**src/rtl/beepo_fetch.sv**
```systemverilog
// beepo_fetch: instruction-fetch unit for the beepo core.
// Owns the PC and drives the synchronous program ROM. Reads in flight are tracked
// by a ROM_LAT-deep tag pipe. Returned words land in a prefetch FIFO whose head
// is presented to decode over valid/ready. Supports redirect with flush, and halt.
// Optional feature: define BEEPO_FETCH_PERF_EN to add the o_perf_issued /
// o_perf_flushed saturating event counters.
module beepo_fetch #(
  parameter int INSTR_W    = 8,
  parameter int ADDR_W     = 8,
  parameter int ROM_LAT    = 1,
  parameter int FIFO_DEPTH = 4,
  parameter int RESET_PC   = 0
) (
  input  logic               i_clk,
  input  logic               i_rst_n,
  output logic [ADDR_W-1:0]  o_rom_addr,
  output logic               o_rom_ce,
  input  logic [INSTR_W-1:0] i_rom_data,
  output logic [INSTR_W-1:0] o_instr,
  output logic [ADDR_W-1:0]  o_instr_pc,
  output logic               o_instr_valid,
  input  logic               i_instr_ready,
  input  logic               i_redirect,
  input  logic [ADDR_W-1:0]  i_redirect_pc,
  input  logic               i_halt
`ifdef BEEPO_FETCH_PERF_EN
  ,
  output logic [31:0]        o_perf_issued,
  output logic [31:0]        o_perf_flushed
`endif
);

  localparam int PTR_W = $clog2(FIFO_DEPTH);
  localparam int CNT_W = $clog2(FIFO_DEPTH + 1);
  localparam int OCC_W = CNT_W + 1;
  localparam logic [ADDR_W-1:0] PC_RST = ADDR_W'(RESET_PC);

  logic [ADDR_W-1:0]  pc_q, pc_d;
  logic [ADDR_W-1:0]  last_addr_q, last_addr_d;
  logic               epoch_q, epoch_d;

  logic               tag_valid_q [ROM_LAT];
  logic               tag_valid_d [ROM_LAT];
  logic [ADDR_W-1:0]  tag_pc_q    [ROM_LAT];
  logic [ADDR_W-1:0]  tag_pc_d    [ROM_LAT];
  logic               tag_epoch_q [ROM_LAT];
  logic               tag_epoch_d [ROM_LAT];

  logic [INSTR_W-1:0] fifo_data_q [FIFO_DEPTH];
  logic [INSTR_W-1:0] fifo_data_d [FIFO_DEPTH];
  logic [ADDR_W-1:0]  fifo_pc_q   [FIFO_DEPTH];
  logic [ADDR_W-1:0]  fifo_pc_d   [FIFO_DEPTH];
  logic [PTR_W-1:0]   rd_ptr_q, rd_ptr_d;
  logic [PTR_W-1:0]   wr_ptr_q, wr_ptr_d;
  logic [CNT_W-1:0]   count_q, count_d;

  logic               pop;
  logic               push;
  logic               issue;
  logic [OCC_W-1:0]   inflight;
  logic [OCC_W-1:0]   occupancy;

  // Credit check: FIFO entries left after this cycle's pop plus reads in flight
  // must leave room for one more read, so the FIFO can never overflow.
  always_comb begin
    inflight = '0;
    for (int i = 0; i < ROM_LAT; i++) begin
      inflight = inflight + OCC_W'(tag_valid_q[i]);
    end
    pop       = (count_q != '0) && i_instr_ready;
    occupancy = OCC_W'(count_q) - OCC_W'(pop) + inflight;
    issue     = !i_halt && !i_redirect && (occupancy < OCC_W'(FIFO_DEPTH));
    push      = tag_valid_q[ROM_LAT-1] && (tag_epoch_q[ROM_LAT-1] == epoch_q) && !i_redirect;
  end

  // PC, last issued address, epoch and tag pipe next-state.
  always_comb begin
    pc_d        = pc_q;
    last_addr_d = last_addr_q;
    epoch_d     = epoch_q;
    tag_valid_d = tag_valid_q;
    tag_pc_d    = tag_pc_q;
    tag_epoch_d = tag_epoch_q;
    if (i_redirect) begin
      pc_d    = i_redirect_pc;
      epoch_d = ~epoch_q;
    end else if (issue) begin
      pc_d        = pc_q + ADDR_W'(1);
      last_addr_d = pc_q;
    end
    tag_valid_d[0] = issue;
    tag_pc_d[0]    = pc_q;
    tag_epoch_d[0] = epoch_q;
    // Redirect also clears older stages so back-to-back redirects that toggle the
    // epoch back cannot resurrect a stale read.
    for (int i = 1; i < ROM_LAT; i++) begin
      tag_valid_d[i] = tag_valid_q[i-1] && !i_redirect;
      tag_pc_d[i]    = tag_pc_q[i-1];
      tag_epoch_d[i] = tag_epoch_q[i-1];
    end
  end

  // Prefetch FIFO next-state: flush on redirect, otherwise push/pop.
  always_comb begin
    fifo_data_d = fifo_data_q;
    fifo_pc_d   = fifo_pc_q;
    rd_ptr_d    = rd_ptr_q;
    wr_ptr_d    = wr_ptr_q;
    count_d     = count_q;
    if (i_redirect) begin
      rd_ptr_d = '0;
      wr_ptr_d = '0;
      count_d  = '0;
    end else begin
      if (push) begin
        fifo_data_d[wr_ptr_q] = i_rom_data;
        fifo_pc_d[wr_ptr_q]   = tag_pc_q[ROM_LAT-1];
        wr_ptr_d              = wr_ptr_q + PTR_W'(1);
      end
      if (pop) begin
        rd_ptr_d = rd_ptr_q + PTR_W'(1);
      end
      count_d = count_q + CNT_W'(push) - CNT_W'(pop);
    end
  end

  // State registers.
  always_ff @(posedge i_clk or negedge i_rst_n) begin
    if (!i_rst_n) begin
      pc_q        <= PC_RST;
      last_addr_q <= PC_RST;
      epoch_q     <= 1'b0;
      rd_ptr_q    <= '0;
      wr_ptr_q    <= '0;
      count_q     <= '0;
      for (int i = 0; i < ROM_LAT; i++) begin
        tag_valid_q[i] <= 1'b0;
        tag_pc_q[i]    <= '0;
        tag_epoch_q[i] <= 1'b0;
      end
      for (int i = 0; i < FIFO_DEPTH; i++) begin
        fifo_data_q[i] <= '0;
        fifo_pc_q[i]   <= '0;
      end
    end else begin
      pc_q        <= pc_d;
      last_addr_q <= last_addr_d;
      epoch_q     <= epoch_d;
      rd_ptr_q    <= rd_ptr_d;
      wr_ptr_q    <= wr_ptr_d;
      count_q     <= count_d;
      tag_valid_q <= tag_valid_d;
      tag_pc_q    <= tag_pc_d;
      tag_epoch_q <= tag_epoch_d;
      fifo_data_q <= fifo_data_d;
      fifo_pc_q   <= fifo_pc_d;
    end
  end

  // Reset masks the chip enable so nothing is issued while reset is held.
  assign o_rom_ce      = issue && i_rst_n;
  assign o_rom_addr    = o_rom_ce ? pc_q : last_addr_q;
  assign o_instr       = fifo_data_q[rd_ptr_q];
  assign o_instr_pc    = fifo_pc_q[rd_ptr_q];
  assign o_instr_valid = (count_q != '0);

`ifdef BEEPO_FETCH_PERF_EN
  logic [31:0] perf_issued_q, perf_issued_d;
  logic [31:0] perf_flushed_q, perf_flushed_d;
  logic [32:0] flushed_sum;

  // Saturating counters: reads issued, and entries discarded by redirect.
  always_comb begin
    perf_issued_d = perf_issued_q;
    if (issue && (perf_issued_q != '1)) begin
      perf_issued_d = perf_issued_q + 32'd1;
    end
    flushed_sum    = {1'b0, perf_flushed_q} + (i_redirect ? 33'(occupancy) : 33'd0);
    perf_flushed_d = flushed_sum[32] ? '1 : flushed_sum[31:0];
  end

  // Perf counter registers.
  always_ff @(posedge i_clk or negedge i_rst_n) begin
    if (!i_rst_n) begin
      perf_issued_q  <= '0;
      perf_flushed_q <= '0;
    end else begin
      perf_issued_q  <= perf_issued_d;
      perf_flushed_q <= perf_flushed_d;
    end
  end

  assign o_perf_issued  = perf_issued_q;
  assign o_perf_flushed = perf_flushed_q;
`endif

endmodule

```
**config.mk**
```make
export PLATFORM = ihp-sg13g2
export DESIGN_NAME = beepo_fetch
export DESIGN_NICKNAME = d
export VERILOG_FILES = /design/src/rtl/beepo_fetch.sv
export SDC_FILE = /design/constraint.sdc
export NUM_CORES = 1
export LEC_CHECK = 0
export ABC_AREA = 1
export BUFFER_PORTS_ARGS = -buffer_cell sg13g2_buf_4
export CAP_MARGIN = 10
export CORE_AREA = 20 20 148 151
export CTS_CLUSTER_DIAMETER = 80
export DETAILED_ROUTE_END_ITERATION = 10
export DIE_AREA = 0 0 168 171
export PLACE_DENSITY_LB_ADDON = 0.05
export SYNTH_ARGS = -nofsm -noshare
export SYNTH_HDL_FRONTEND = slang
export SYNTH_SLANG_ARGS = --single-unit
```
**constraint.sdc**
```tcl
create_clock -name i_clk -period 2.84 [get_ports i_clk]
set_input_delay 0.142 -clock i_clk [delete_from_list [all_inputs] [get_ports i_clk]]
set_output_delay 0.142 -clock i_clk [all_outputs]
set_load 0.05 [all_outputs]
```
=== Word-level counts from Yosys, hierarchy flattened ===
Index checks and enable logic that the tools add are counted.

* $add $sub $neg: 7
* Magnitude comparators: 4
* Equal/unequal tests: 1
* Muxes and demuxes: 18
* Bitwise gates (word level): 4
* Reduce and logical (&&, ||, !) cells: 15

{| class="wikitable"
|+ Operator list
! operator !! count
|-
| $bwmux 32 || 2
|-
| $mux 8 || 8
|-
| $bmux 8 s2 || 2
|-
| $demux 8 s2 || 1
|-
| $add 8x1->8 const B || 1
|-
| $mux 2 || 4
|-
| $logic_and 1x1->1 || 7
|-
| $ge 3x3->1 const B || 2
|-
| $not 2->3 || 2
|-
| $reduce_bool 2->1 || 3
|-
| $add 2x1->2 const B || 2
|-
| $add 4x1->4 || 1
|-
| $lt 4x3->1 const B || 1
|-
| $reduce_and 2->1 || 2
|-
| $sub 3x1->4 || 1
|-
| $add 3x1->3 || 1
|-
| $lt 3x1->1 const B || 1
|-
| $mux 3 || 1
|-
| $reduce_bool 3->1 || 1
|-
| $sub 3x1->3 || 1
|-
| $logic_not 1->1 || 2
|-
| $not 1->1 || 2
|-
| $eq 1x1->1 || 1
|}

* Flip-flop bits (word level): 98
* Input bits: 21

=== Depth between registers and ports, before layout ===
Gate-level depths: netlist (run 1).

* Depth in word-level cells: 8
* Depth in mapped cells: 9
* Mapped depth without buffers: 9

=== Worst setup path after synthesis (run 1) ===
OpenSTA, ideal clock, no wires.

* Kind: reg-to-output
* Start point: reg count_q[1]
* End point: out o_rom_addr[0]
* Arrival: 1.220 ns
* Data required time: 2.698 ns
* Slack: 1.478 ns
* Cell stages (with the launch flop): 9
* Cells stage by stage: dfrbpq_1 > nor2_2 > nand3_1 > a21oi_2 > nand2_2 > inv_2 > nand2_2 > buf_4 > o21ai_1

* Longest elaborated chain between the ends: 8

{| class="wikitable"
|+ Ends and longest elaborated chain
! element !! RTL line !! source
|-
| from (decl) || 55 || <nowiki>logic [CNT_W-1:0] count_q, count_d;</nowiki>
|-
| from (signal assigned) || 151 || <nowiki>count_q <= count_d;</nowiki>
|-
| $reduce_bool 3->1 || 70 || <nowiki>pop = (count_q != '0) && i_instr_ready;</nowiki>
|-
| $logic_and 1x1->1 || 70 ||
|-
| $sub 3x1->4 (*) || 71 || <nowiki>occupancy = OCC_W'(count_q) - OCC_W'(pop) + inflight;</nowiki>
|-
| $add 4x1->4 (*) || 71 ||
|-
| $lt 4x3->1 (*) || 72 || <nowiki>issue = !i_halt && !i_redirect && (occupancy < OCC_W'(FIFO_DEPTH));</nowiki>
|-
| $logic_and 1x1->1 (*) || 72 ||
|-
| $logic_and 1x1->1 (*) || 161 || <nowiki>assign o_rom_ce = issue && i_rst_n;</nowiki>
|-
| $mux 8 (*) || 162 || <nowiki>assign o_rom_addr = o_rom_ce ? pc_q : last_addr_q;</nowiki>
|-
| to (decl) || 16 || <nowiki>output logic [ADDR_W-1:0] o_rom_addr,</nowiki>
|}

Mark *: on every way between the ends. The rest lies on a longest branch, timed or not.

=== Worst setup path after layout (run 1) ===
* Start point: in i_redirect
* End point: out o_rom_addr[6]

* Longest elaborated chain between the ends: 5

{| class="wikitable"
|+ Ends and longest elaborated chain
! element !! RTL line !! source
|-
| from (decl) || 23 || <nowiki>input logic i_redirect,</nowiki>
|-
| $logic_not 1->1 || 72 ||
|-
| $logic_and 1x1->1 (2 in a row) || 72 ||
|-
| $logic_and 1x1->1 || 161 ||
|-
| $mux 8 || 162 ||
|}

Every way passes these cells.

==> results of run 1 <==
-- critical path: cells and delay by family --
family,cells,cell delay (ns)
AOI/OAI and AO/OA,2,0.21
and+or+nand+nor,3,0.29
buffers and inverters,6,1.00
-- cells in the mapped netlist, types with 2 or more instances --
| master | count |
|---|---|
| sg13g2_dfrbpq_1 | 98 |
| sg13g2_a21oi_1 | 88 |
| sg13g2_nand2_1 | 78 |
| sg13g2_nor2_1 | 51 |
| sg13g2_o21ai_1 | 41 |
| sg13g2_inv_1 | 36 |
| sg13g2_a22oi_1 | 21 |
| sg13g2_buf_1 | 20 |
| sg13g2_nand3_1 | 9 |
| sg13g2_buf_2 | 7 |
| sg13g2_nor2b_1 | 6 |
| sg13g2_xnor2_1 | 6 |
| sg13g2_nand2_2 | 4 |
| sg13g2_nand2b_1 | 4 |
| sg13g2_xor2_1 | 3 |
| sg13g2_nor3_1 | 2 |
| sg13g2_nor3_2 | 2 |
-- sequential cells by signal (all words and copies together) (netlist names) --
name,count
epoch_q,1
rd_ptr_q,2
tag_valid_q,1
fifo_data_q,32
wr_ptr_q,2
fifo_pc_q,32
count_q,3
last_addr_q,8
pc_q,8
tag_pc_q,8
tag_epoch_q,1
-- power breakdown --
part / switching [W] / total, W / internal (W)
logic: 0.000790 / 0.00125 / 0.000459
registers: 0.000122 / 0.00243 / 0.00231
clock network: 0.000354 / 0.000794 / 0.000440
-- logic make-up (layout without fill, tap and decap cells) --
logic type             after synthesis  in the layout  share of synthesized area [%]
buffers and inverters               65            168                           5.32
AO/OA/AOI/OAI                      152            152                           17.8
flip-flops                          98             98                           59.9
AND/OR/NAND/NOR                    158            158                           15.3
XOR/XNOR                             9              9                           1.63
-- area by class of cell --
| cell class | instances | area (sq um) | share of cell area, % |
|---|---|---|---|
| multi-input cells | 319 | 2780 | 29.8 |
| inverters | 37 | 203 | 2.17 |
| flip-flops and latches | 98 | 4800 | 51.3 |
| clock buffers | 17 | 392 | 4.19 |
| clock inverters | 14 | 76.2 | 0.815 |
| repair buffers | 100 | 1100 | 11.7 |
-- final timing paths --
check | from | endpoint | slack, ns
max | i_redirect | o_rom_addr[6] | 1.06
min in group asynchronous | i_rst_n | fifo_pc_q[4]$_DFFE_PN0P_ | 0.20
max reg2reg | epoch_q$_DFFE_PN0P_ | fifo_data_q[27]$_DFFE_PN0P_ | 1.41
min reg2reg | pc_q[3]$_DFFE_PN0P_ | tag_pc_q[3]$_DFF_PN0_ | 0.23
min | i_rom_data[5] | fifo_data_q[21]$_DFFE_PN0P_ | 0.03
max in group asynchronous | i_rst_n | wr_ptr_q[1]$_DFFE_PN0P_ | 1.85
-- through the flow --
step           hold WS [ns]  instances  setup slack [ns]  util (%)
6_report             0.0270        585              1.06      58.7
5_1_grt            0.000274        585             0.934      58.7
4_1_cts             0.00169        584              1.06      58.6
3_5_place_dp          0.220        550              1.41      55.4
3_3_place_gp          0.223        550              1.46      55.4
2_1_floorplan         0.212        482              1.48         -
-- per-layer routing --
| layer | vias to the layer above | track usage (%) | routed length [microns] |
|---|---|---|---|
| Metal3 | 32 | 11.0 | 6190 |
| Metal2 | 1582 | 16.2 | 7000 |
| Metal4 | 0 | 0 | 141 |
| Metal1 | 1871 | - | - |
| Metal5 | - | 0 | 0 |
==> summary.md, run 1 <==
## Outcome
• finished with violations — outcome
• max-fanout violations — violated checks

## Worst setup path
• primary output — kind of capture point of the worst setup path
• 7 — cells on worst reg2reg path
• sg13g2_dlygate4sd3_1 — highest-delay cell along the critical path
• 8 — worst-path fanout max
• input pin to primary output — class of the most critical setup path
• input pin — sort of element at the start of the critical path
• 0.36 ns — critical path's largest stage delay
• dlygate4sd3_1, buf_4, inv_1, nand2b_1, a21oi_2, nand2_2, inv_2, nand2_2, buf_1, o21ai_1, buf_4 — critical path cell sequence
• 2.70 ns — data required time of the critical path
• 1.64 ns — CP Data Arrival Time

## Yosys
• 23 — number of different library cells in the post-synthesis netlist
• 16.6 sq um — Post-Syn Area per Cell
• 482 — number of instances in the synthesized netlist
• 59.9% — portion of the post-synthesis area used by sequential elements
• sg13g2_dfrbpq_1 — most frequently used flop master after synthesis
• 503 — Net Count, Synth
• 1 — yosys synthesis warning count
• sg13g2_dfrbpq_1 — cell accounting for the most synthesized area
• 8010 sq um — synthesized cell area
• sg13g2_dfrbpq_1 60%, sg13g2_a21oi_1 10%, sg13g2_nand2_1 7.1% — dominant cells by area after synthesis
• 59.9% — share of Yosys cell area claimed by the top area cell type
• 98 — number of register bits inferred by synthesis

## CTS
• 3 — Hold-fix buffers, CTS
• built — clock tree from TritonCTS
• 2 — Clock Tree Buf Depth
• 4 — CTS H-tree lvls
• 0 — post-CTS setup buffer count
• 0.04 ns — CTS clock-pin slew for the worst setup and hold paths
• 0.33 ns — Skew-Pair Late Insertion Delay
• 98 — clock tree sinks
• 0 — post-cts repair resize count
• 17 — number of buffers created by CTS
• sg13g2_buf_4 — Clk Tree Root Cell

## Routing
• 5.96 — vias per inst
• 3,485 — via count of the routed design
• 0 — drc violations
• 128 — violation count after the first detailed-routing iteration
• 0 — Post-DRT Antenna Nets
• 13,300 microns — WL final
• 5 — length of the first detailed-routing pass in iterations
• 22.8 microns — Wirelength per Cell

## STA
• 0 — Slew Viols, Final
• false — setup repair after global routing missed its margin
• 562 MHz — FMAX
• 62.6% — Final Cycle Share
• 0 ns — setup TNS after final layout
• 0.00463 ns — final setup skew
• 0.303 ns — slew of the pin with the lowest slew margin
• 1.78 ns — Final min period
• 87.9% — remaining max-slew budget at the tightest pin
• 0 — final number of hold-violating endpoints
• 0 — count of final setup violators
• 1 — max-fanout violation count

## Final layout
• 98 x sg13g2_dfrbpq_1, 88 x sg13g2_a21oi_1, 78 x sg13g2_nand2_1 — most frequent cells in the layout
• 594 — Final nets
• 0 — Ant. Diodes
• 12.3% — share of final-layout standard cells stronger than drive strength 1
• sg13g2_dfrbpq_1 — leading cell type in the layout, fill and taps excluded
• 843 — layout filler cell count
• 9350 sq um — Design Area, Final
• 16.7% — synthesis-to-layout area growth

## Power and ir drop
• 4280 uV — highest ir drop seen on vdd
• 478 nW/um^2 — power density over cell area
• 466 nW — cell leakage power
• 0.00447 W — overall power

## GRT
• 0 — number of antenna violations at the first check in global routing
• 17 — maximum number of pins on one net before global-route repair
• 0 — total grt overflow
• 6.63% — total routing resource utilization after global routing
• 22,200 microns — first-pass GRT wire length
• 3,784 — via count of the first global-routing pass

## Worst hold path
• 3 — worst hold stages
• input pin to flop — type of the worst min-delay path

## Floorplan
• 33 — # rows
• 47 — I/O pin count
• 28,700 sq um — die area
• 171 microns — height of the die
• 0 — tap cell count
• 50.3% — Initial Utilization
• 15,900 sq um — core outline area
• 168 microns — horizontal die dimension

## Placement
• 8820 sq um — cell area after placement
• 10,000 microns — HPWL Detailed
• 0.499 — last weighted congestion value of the routability-driven placer
• 46 — number of buffer cells added on primary ports

## Flow run
• 0 — reported max-cap violation count

Power figures use the tool's default switching activity.
==> inputs of run 2 (changes only) <==
Clock period 2.84 ns to 1.7 ns, I/O delays scaled along.
==> run 2 against run 1 <==
Against the previous run: critical path type is now flop to primary output; clock skew decreased by 0.00059 ns; via count rose by 2.5%; die area stayed put; the flow still finishes with violations (max-fanout violations); sequential power increased by 67%; combinational power rose by 70%; sequential share of layout area shrank 1.5 points; highest routed layer unchanged; largest power group unchanged; setup slack worse by 0.91 ns; first-iteration DRC count decreased by 5.5%; global-route usage increased by 0.45 points.
==> summary.md, run 2 (synthesized netlist as in run 1, its figures left out) <==
## Power and ir drop
• 0.00213 W — net switching power, was 0.00127 W
• 28.4% — net switching fraction of the power, was 28.3%
• 54.1% — sequential group share of total power, was 54.3%
• 779 nW/um^2 — power density over cell area, was 478 nW/um^2
• 0.00538 W — Int Power, was 0.00320 W
• 15,100 uV — highest ir drop seen on vdd, was 4280 uV
• 452 nW — cell leakage power, was 466 nW
• 17.6% — Clock power frac, was 17.8%
• 28.3% — share of power burned in combinational logic, was 27.9%

## STA
• 645 MHz — FMAX
• 0.00404 ns — final setup skew, was 0.00463 ns
• 0 ns — setup TNS after final layout, unchanged
• 1 — max-fanout violation count, unchanged
• false — setup repair after global routing missed its margin, unchanged
• 91.2% — Final Cycle Share
• 0 — count of final setup violators, unchanged
• 88.4% — remaining max-slew budget at the tightest pin, was 87.9%
• 0 — Slew Viols, Final, unchanged
• 0.292 ns — slew of the pin with the lowest slew margin, was 0.303 ns
• 1.55 ns — Final min period
• 0 — final number of hold-violating endpoints, unchanged
• 0.0641 ns — worst hold slack after final layout, was 0.0270 ns

## Outcome
• finished with violations — outcome, unchanged
• max-fanout violations — violated checks, unchanged

## Routing
• 5.92 — vias per inst, was 5.96
• 3,573 — via count of the routed design, was 3,485
• Metal4 — Top Layer Used, unchanged
• 6690 microns — amount of wire on Metal3 after detailed routing, was 6190 microns
• 5 — length of the first detailed-routing pass in iterations, unchanged
• 23.5 microns — Wirelength per Cell, was 22.8 microns
• 234 microns — DR WL Metal4, was 141 microns
• 0 — drc violations, unchanged
• 14,200 microns — WL final, was 13,300 microns
• 121 — violation count after the first detailed-routing iteration, was 128
• 7270 microns — WL Metal2, was 7000 microns
• 0 — Post-DRT Antenna Nets, unchanged

## CTS
• 17 — number of buffers created by CTS, unchanged
• 2 — Clock Tree Buf Depth, unchanged
• 0.04 ns — CTS clock-pin slew for the worst setup and hold paths, about the same
• 98 — clock tree sinks, unchanged
• 0.34 ns — Skew-Pair Late Insertion Delay, was 0.33 ns
• built — clock tree from TritonCTS, unchanged
• 4 — CTS H-tree lvls, unchanged
• sg13g2_buf_4 — Clk Tree Root Cell, unchanged
• 0 — post-CTS setup buffer count, unchanged

## Final layout
• 97 x sg13g2_dfrbpq_1, 88 x sg13g2_a21oi_1, 78 x sg13g2_nand2_1 — most frequent cells in the layout, was 98 x sg13g2_dfrbpq_1, 88 x sg13g2_a21oi_1, 78 x sg13g2_nand2_1
• fifo_data_q (32), fifo_pc_q (32) — biggest registers after layout, unchanged
• 13.2% — share of final-layout standard cells stronger than drive strength 1, was 12.3%
• 604 — number of standard cells in the layout, taps in and fillers out, was 585
• 20.4% — synthesis-to-layout area growth, was 16.7%
• 0 — Ant. Diodes, unchanged
• 9650 sq um — Design Area, Final, was 9350 sq um
• 613 — Final nets, was 594
• sg13g2_dfrbpq_1 — leading cell type in the layout, fill and taps excluded, unchanged

## Placement
• 8860 sq um — cell area after placement, was 8820 sq um
• 10,600 microns — HPWL Detailed, was 10,000 microns
• 554 — placed insts, was 550
• 0.495 — last weighted congestion value of the routability-driven placer, was 0.499
• 46 — number of buffer cells added on primary ports, unchanged

## GRT
• 0 — number of antenna violations at the first check in global routing, unchanged
• 17 — maximum number of pins on one net before global-route repair, unchanged
• 3,814 — via count of the first global-routing pass, was 3,784
• 0 — total grt overflow, unchanged
• 7.07% — total routing resource utilization after global routing, was 6.63%
• 23,400 microns — first-pass GRT wire length, was 22,200 microns

## Flow run
• 0 — reported max-cap violation count, unchanged

## Floorplan
• 50.3% — Initial Utilization, unchanged
• 47 — I/O pin count, unchanged
• 168 microns — horizontal die dimension, unchanged
• 171 microns — height of the die, unchanged
• 15,900 sq um — core outline area, unchanged
• 0 — tap cell count, unchanged
• 33 — # rows, unchanged
• 28,700 sq um — die area, unchanged

## Worst setup path
• 1.62 ns — data required time of the critical path, was 2.70 ns
• 8 — worst-path fanout max, unchanged
• flop to primary output — class of the most critical setup path, was input pin to primary output
• 1.47 ns — CP Data Arrival Time, was 1.64 ns
• primary output — kind of capture point of the worst setup path, unchanged
• flop — sort of element at the start of the critical path, was input pin

## Worst hold path
• input pin to flop — type of the worst min-delay path, unchanged

## run 2: area by class of cell
type / count / area (sq um)
fill: 826 / 6280
sequential: 98 / 4800
multi-input combinational: 319 / 2780
timing repair buffer: 119 / 1390
clock buffer: 17 / 392
inverter: 37 / 203
clock inverter: 14 / 76.2
## run 2: power by group through the flow
stage	Clock [W]	Combinational (W)	Sequential [W]
global route	0.00143	0.00232	0.00411
global placement	0	0.00209	0.00409
finish	0.00133	0.00212	0.00407
CTS	0.00135	0.00216	0.00407
floorplan	0	0.00139	0.00403
detailed placement	0	0.00212	0.00410
## run 2: per-layer routing
metal,up-vias,track usage [%]
Metal4,0,0
Metal3,37,11.7
Metal1,1917,-
Metal2,1619,17.3
Metal5,-,0
## run 2: worst paths after layout
kind / to / from / slack, ns / cells past startpoint
setup reg to reg: fifo_pc_q[5]$_DFFE_PN0P_ / epoch_q$_DFFE_PN0P_ / 0.40 / 8
max in group asynchronous: fifo_data_q[10]$_DFFE_PN0P_ / i_rst_n / 0.72 / 5
hold reg to reg: tag_pc_q[6]$_DFF_PN0_ / pc_q[6]$_DFFE_PN0P_ / 0.23 / 0
setup / recovery: o_instr_pc[1] / rd_ptr_q[0]$_DFFE_PN0P_ / 0.15 / 6
min in group asynchronous: last_addr_q[3]$_DFFE_PN0P_ / i_rst_n / 0.33 / 2
hold / removal: tag_valid_q$_DFF_PN0_ / i_halt / 0.06 / 5
## run 2: metrics by stage
step	setup slack, ns	total power [W]	util, %
after detailed placement	0.416	0.00622	55.6
after floorplan	0.395	0.00542	-
after global routing	0.000373	0.00786	60.6
final	0.149	0.00752	60.6
after CTS	0.0831	0.00758	60.5
after global placement	0.439	0.00618	55.6
## run 2: worst max-delay path, cell delays in order (launching register included)
cell and delay, ns:
sg13g2_dfrbpq_1 0.24, sg13g2_inv_1 0.18, sg13g2_buf_2 0.18, sg13g2_buf_1 0.18
sg13g2_nand2_1 0.09, sg13g2_a22oi_1 0.10, sg13g2_buf_4 0.15
## run 2: repair_timing
item | 4_1_cts | 5_1_grt
hold buffers | 19 | 0
resized for setup | 0 | 4
endpoints found under the hold margin | 46 | 0
setup endpoints to repair | 0 | 8
==> inputs of run 3 (changes only) <==
Settings changed: CELL_PAD_IN_SITES_DETAIL_PLACEMENT set to 0, CELL_PAD_IN_SITES_GLOBAL_PLACEMENT set to 2, CORE_AREA 20 20 148 151 to 20 20 165 168, DIE_AREA 0 0 168 171 to 0 0 185 188.
==> run 3 against run 2 <==
Against the previous run: the flow still finishes with violations (max-fanout violations); highest routed layer unchanged; largest cell class unchanged; final area increased by 3.1%; die area increased by 21%; core utilization decreased by 13 points; non-clock buffer count down 1; flip-flop and latch count stayed put; largest power group unchanged; combinational power is essentially flat; first-iteration DRC count rose by 34%; critical endpoint is now o_rom_addr[0].
==> summary.md, run 3 (synthesized netlist as in run 1, its figures left out) <==
## STA
• 0.0136 ns — worst hold slack after final layout, was 0.0641 ns
• 90.0% — remaining max-slew budget at the tightest pin, was 88.4%
• 0.198 ns — crit path setup slack, layout, was 0.149 ns
• 0.00807 ns — final setup skew, was 0.00404 ns
• 0 — final number of hold-violating endpoints, unchanged
• 88.4% — Final Cycle Share, was 91.2%
• 0 — count of final setup violators, unchanged
• false — setup repair after global routing missed its margin, unchanged
• 666 MHz — FMAX, was 645 MHz
• 0.252 ns — slew of the pin with the lowest slew margin, was 0.292 ns
• 1 — max-fanout violation count, unchanged
• 1.50 ns — Final min period, was 1.55 ns
• 0 — Slew Viols, Final, unchanged
• 0 ns — setup TNS after final layout, unchanged

## Floorplan
• 47 — I/O pin count, unchanged
• 188 microns — height of the die, was 171 microns
• 38.6% — Initial Utilization, was 50.3%
• 185 microns — horizontal die dimension, was 168 microns
• 34,800 sq um — die area, was 28,700 sq um
• 20,800 sq um — core outline area, was 15,900 sq um
• 0 — tap cell count, unchanged
• 38 — # rows, was 33

## Worst hold path
• 3 — worst hold stages, was 5
• input pin to flop — type of the worst min-delay path, unchanged

## GRT
• 0 — total grt overflow, unchanged
• 17 — maximum number of pins on one net before global-route repair, unchanged
• 6.17% — total routing resource utilization after global routing, was 7.07%
• 24,400 microns — first-pass GRT wire length, was 23,400 microns
• 3,842 — via count of the first global-routing pass, was 3,814
• 0 — number of antenna violations at the first check in global routing, unchanged

## Final layout
• fifo_data_q (32), fifo_pc_q (32) — biggest registers after layout, unchanged
• 1,220 — layout filler cell count, was 826
• 24.1% — synthesis-to-layout area growth, was 20.4%
• 0 — Ant. Diodes, unchanged
• 612 — Final nets, was 613
• sg13g2_dfrbpq_1 — leading cell type in the layout, fill and taps excluded, unchanged
• 14.1% — share of final-layout standard cells stronger than drive strength 1, was 13.2%
• 97 x sg13g2_dfrbpq_1, 88 x sg13g2_a21oi_1, 78 x sg13g2_nand2_1 — most frequent cells in the layout, unchanged

## Power and ir drop
• 13,500 uV — highest ir drop seen on vdd, was 15,100 uV
• 0.00225 W — net switching power, was 0.00213 W
• 48.9% — sequential group share of total power, was 54.1%
• 25.5% — share of power burned in combinational logic, was 28.3%
• 736 nW — cell leakage power, was 452 nW
• 25.6% — Clock power frac, was 17.6%
• 27.0% — net switching fraction of the power, was 28.4%
• 0.00608 W — Int Power, was 0.00538 W
• 838 nW/um^2 — power density over cell area, was 779 nW/um^2

## CTS
• 98 — clock tree sinks, unchanged
• 2 — Clock Tree Buf Depth, unchanged
• built — clock tree from TritonCTS, unchanged
• 17 — number of buffers created by CTS, unchanged
• sg13g2_buf_8 — Clk Tree Root Cell, was sg13g2_buf_4
• 4 — CTS H-tree lvls, unchanged
• 0.03 ns — CTS clock-pin slew for the worst setup and hold paths, was 0.04 ns
• 0.30 ns — Skew-Pair Late Insertion Delay, was 0.34 ns

## Routing
• 0 — Post-DRT Antenna Nets, unchanged
• 3,553 — via count of the routed design, was 3,573
• 0 — drc violations, unchanged
• 4 — length of the first detailed-routing pass in iterations, was 5
• 5.89 — vias per inst, was 5.92
• 15,000 microns — WL final, was 14,200 microns
• 162 — violation count after the first detailed-routing iteration, was 121
• 24.9 microns — Wirelength per Cell, was 23.5 microns

## Placement
• 11,400 microns — HPWL Detailed, was 10,600 microns
• 46 — number of buffer cells added on primary ports, unchanged
• 0.494 — last weighted congestion value of the routability-driven placer, was 0.495
• 0.376 ns — worst setup slack after placement, was 0.416 ns

## Worst setup path
• 1.62 ns — data required time of the critical path, about the same
• 6 — worst-path fanout max, was 8
• flop — sort of element at the start of the critical path, unchanged
• primary output — kind of capture point of the worst setup path, unchanged
• 1.42 ns — CP Data Arrival Time, was 1.47 ns
• 8 — cells on worst reg2reg path, unchanged
• flop to primary output — class of the most critical setup path, unchanged

## Outcome
• max-fanout violations — violated checks, unchanged
• finished with violations — outcome, unchanged

## Flow run
• 0 — reported max-cap violation count, unchanged

==> run 3: cell types whose count changed in the layout (fill, tap and decap cells not counted) <==
cell and delta:
sg13g2_buf_8 -15, sg13g2_buf_2 +2, sg13g2_dlygate4sd3_1 -8, sg13g2_inv_2 +1, sg13g2_buf_16 +16, sg13g2_buf_1 +3
sg13g2_buf_4 +1, sg13g2_inv_1 -1
==> run 3: critical path, stage by stage (launching register included) <==
cell	delay (ns)
sg13g2_dfrbpq_1	0.20
sg13g2_nor2_2	0.09
sg13g2_nand3_1	0.14
sg13g2_a21oi_2	0.09
sg13g2_nand2_2	0.08
sg13g2_inv_2	0.07
sg13g2_nand2_2	0.08
sg13g2_buf_2	0.12
sg13g2_o21ai_1	0.10
sg13g2_buf_4	0.15
==> run 3: final cells by class <==
cell class                      count  area, sq um  share of cell area (%)
Sequential cell                    98         4800                    48.3
Clock buffer                       17          749                    7.54
Timing Repair Buffer              118         1330                    13.3
Clock inverter                     14         76.2                   0.766
Multi-Input combinational cell    319         2780                    28.0
Inverter                           37          205                    2.06
==> run 3: routing by layer <==
metal	up-vias	global-route usage (%)	wire length (microns)
Metal1	1913	-	-
Metal2	1618	15.6	8360
Metal3	22	9.68	6590
Metal4	0	0	80
Metal5	-	0	0
==> run 3: repair_timing <==
action,4_1_cts,5_1_grt
setup buffers,0,3
resized for setup,0,5
setup endpoints to repair,0,11
hold endpoints to repair,13,0
hold buffers,11,0
==> run 3: per-stage QoR <==
stage	cell area (sq um)	total power [W]	utilization, %	std cells
2_1_floorplan	8010	0.00542	-	482
4_1_cts	9910	0.00842	47.7	600
3_5_place_dp	8900	0.00624	42.9	558
6_report	9940	0.00834	47.9	603
5_1_grt	9940	0.00873	47.9	603
3_3_place_gp	8900	0.00623	42.9	558
==> run 3: path summary, 6_finish.rpt <==
check	startpoint	to	slack [ns]
setup / recovery	count_q[0]$_DFF_PN0_	o_rom_addr[0]	0.20
hold / removal	i_rom_data[6]	fifo_data_q[6]$_DFFE_PN0P_	0.01
setup reg to reg	epoch_q$_DFFE_PN0P_	fifo_pc_q[0]$_DFFE_PN0P_	0.38
hold reg to reg	pc_q[5]$_DFFE_PN0P_	tag_pc_q[5]$_DFF_PN0_	0.23
max in group asynchronous	i_rst_n	fifo_pc_q[31]$_DFFE_PN0P_	0.64
min in group asynchronous	i_rst_n	last_addr_q[2]$_DFFE_PN0P_	0.38
==> run 3: power by group through the flow <==
stage | logic (W) | registers, W | clock network (W)
after CTS | 0.00217 | 0.00407 | 0.00217
after global placement | 0.00214 | 0.00409 | 0
after global routing | 0.00234 | 0.00412 | 0.00226
after detailed placement | 0.00215 | 0.00410 | 0
after floorplan | 0.00139 | 0.00403 | 0
final | 0.00213 | 0.00407 | 0.00214
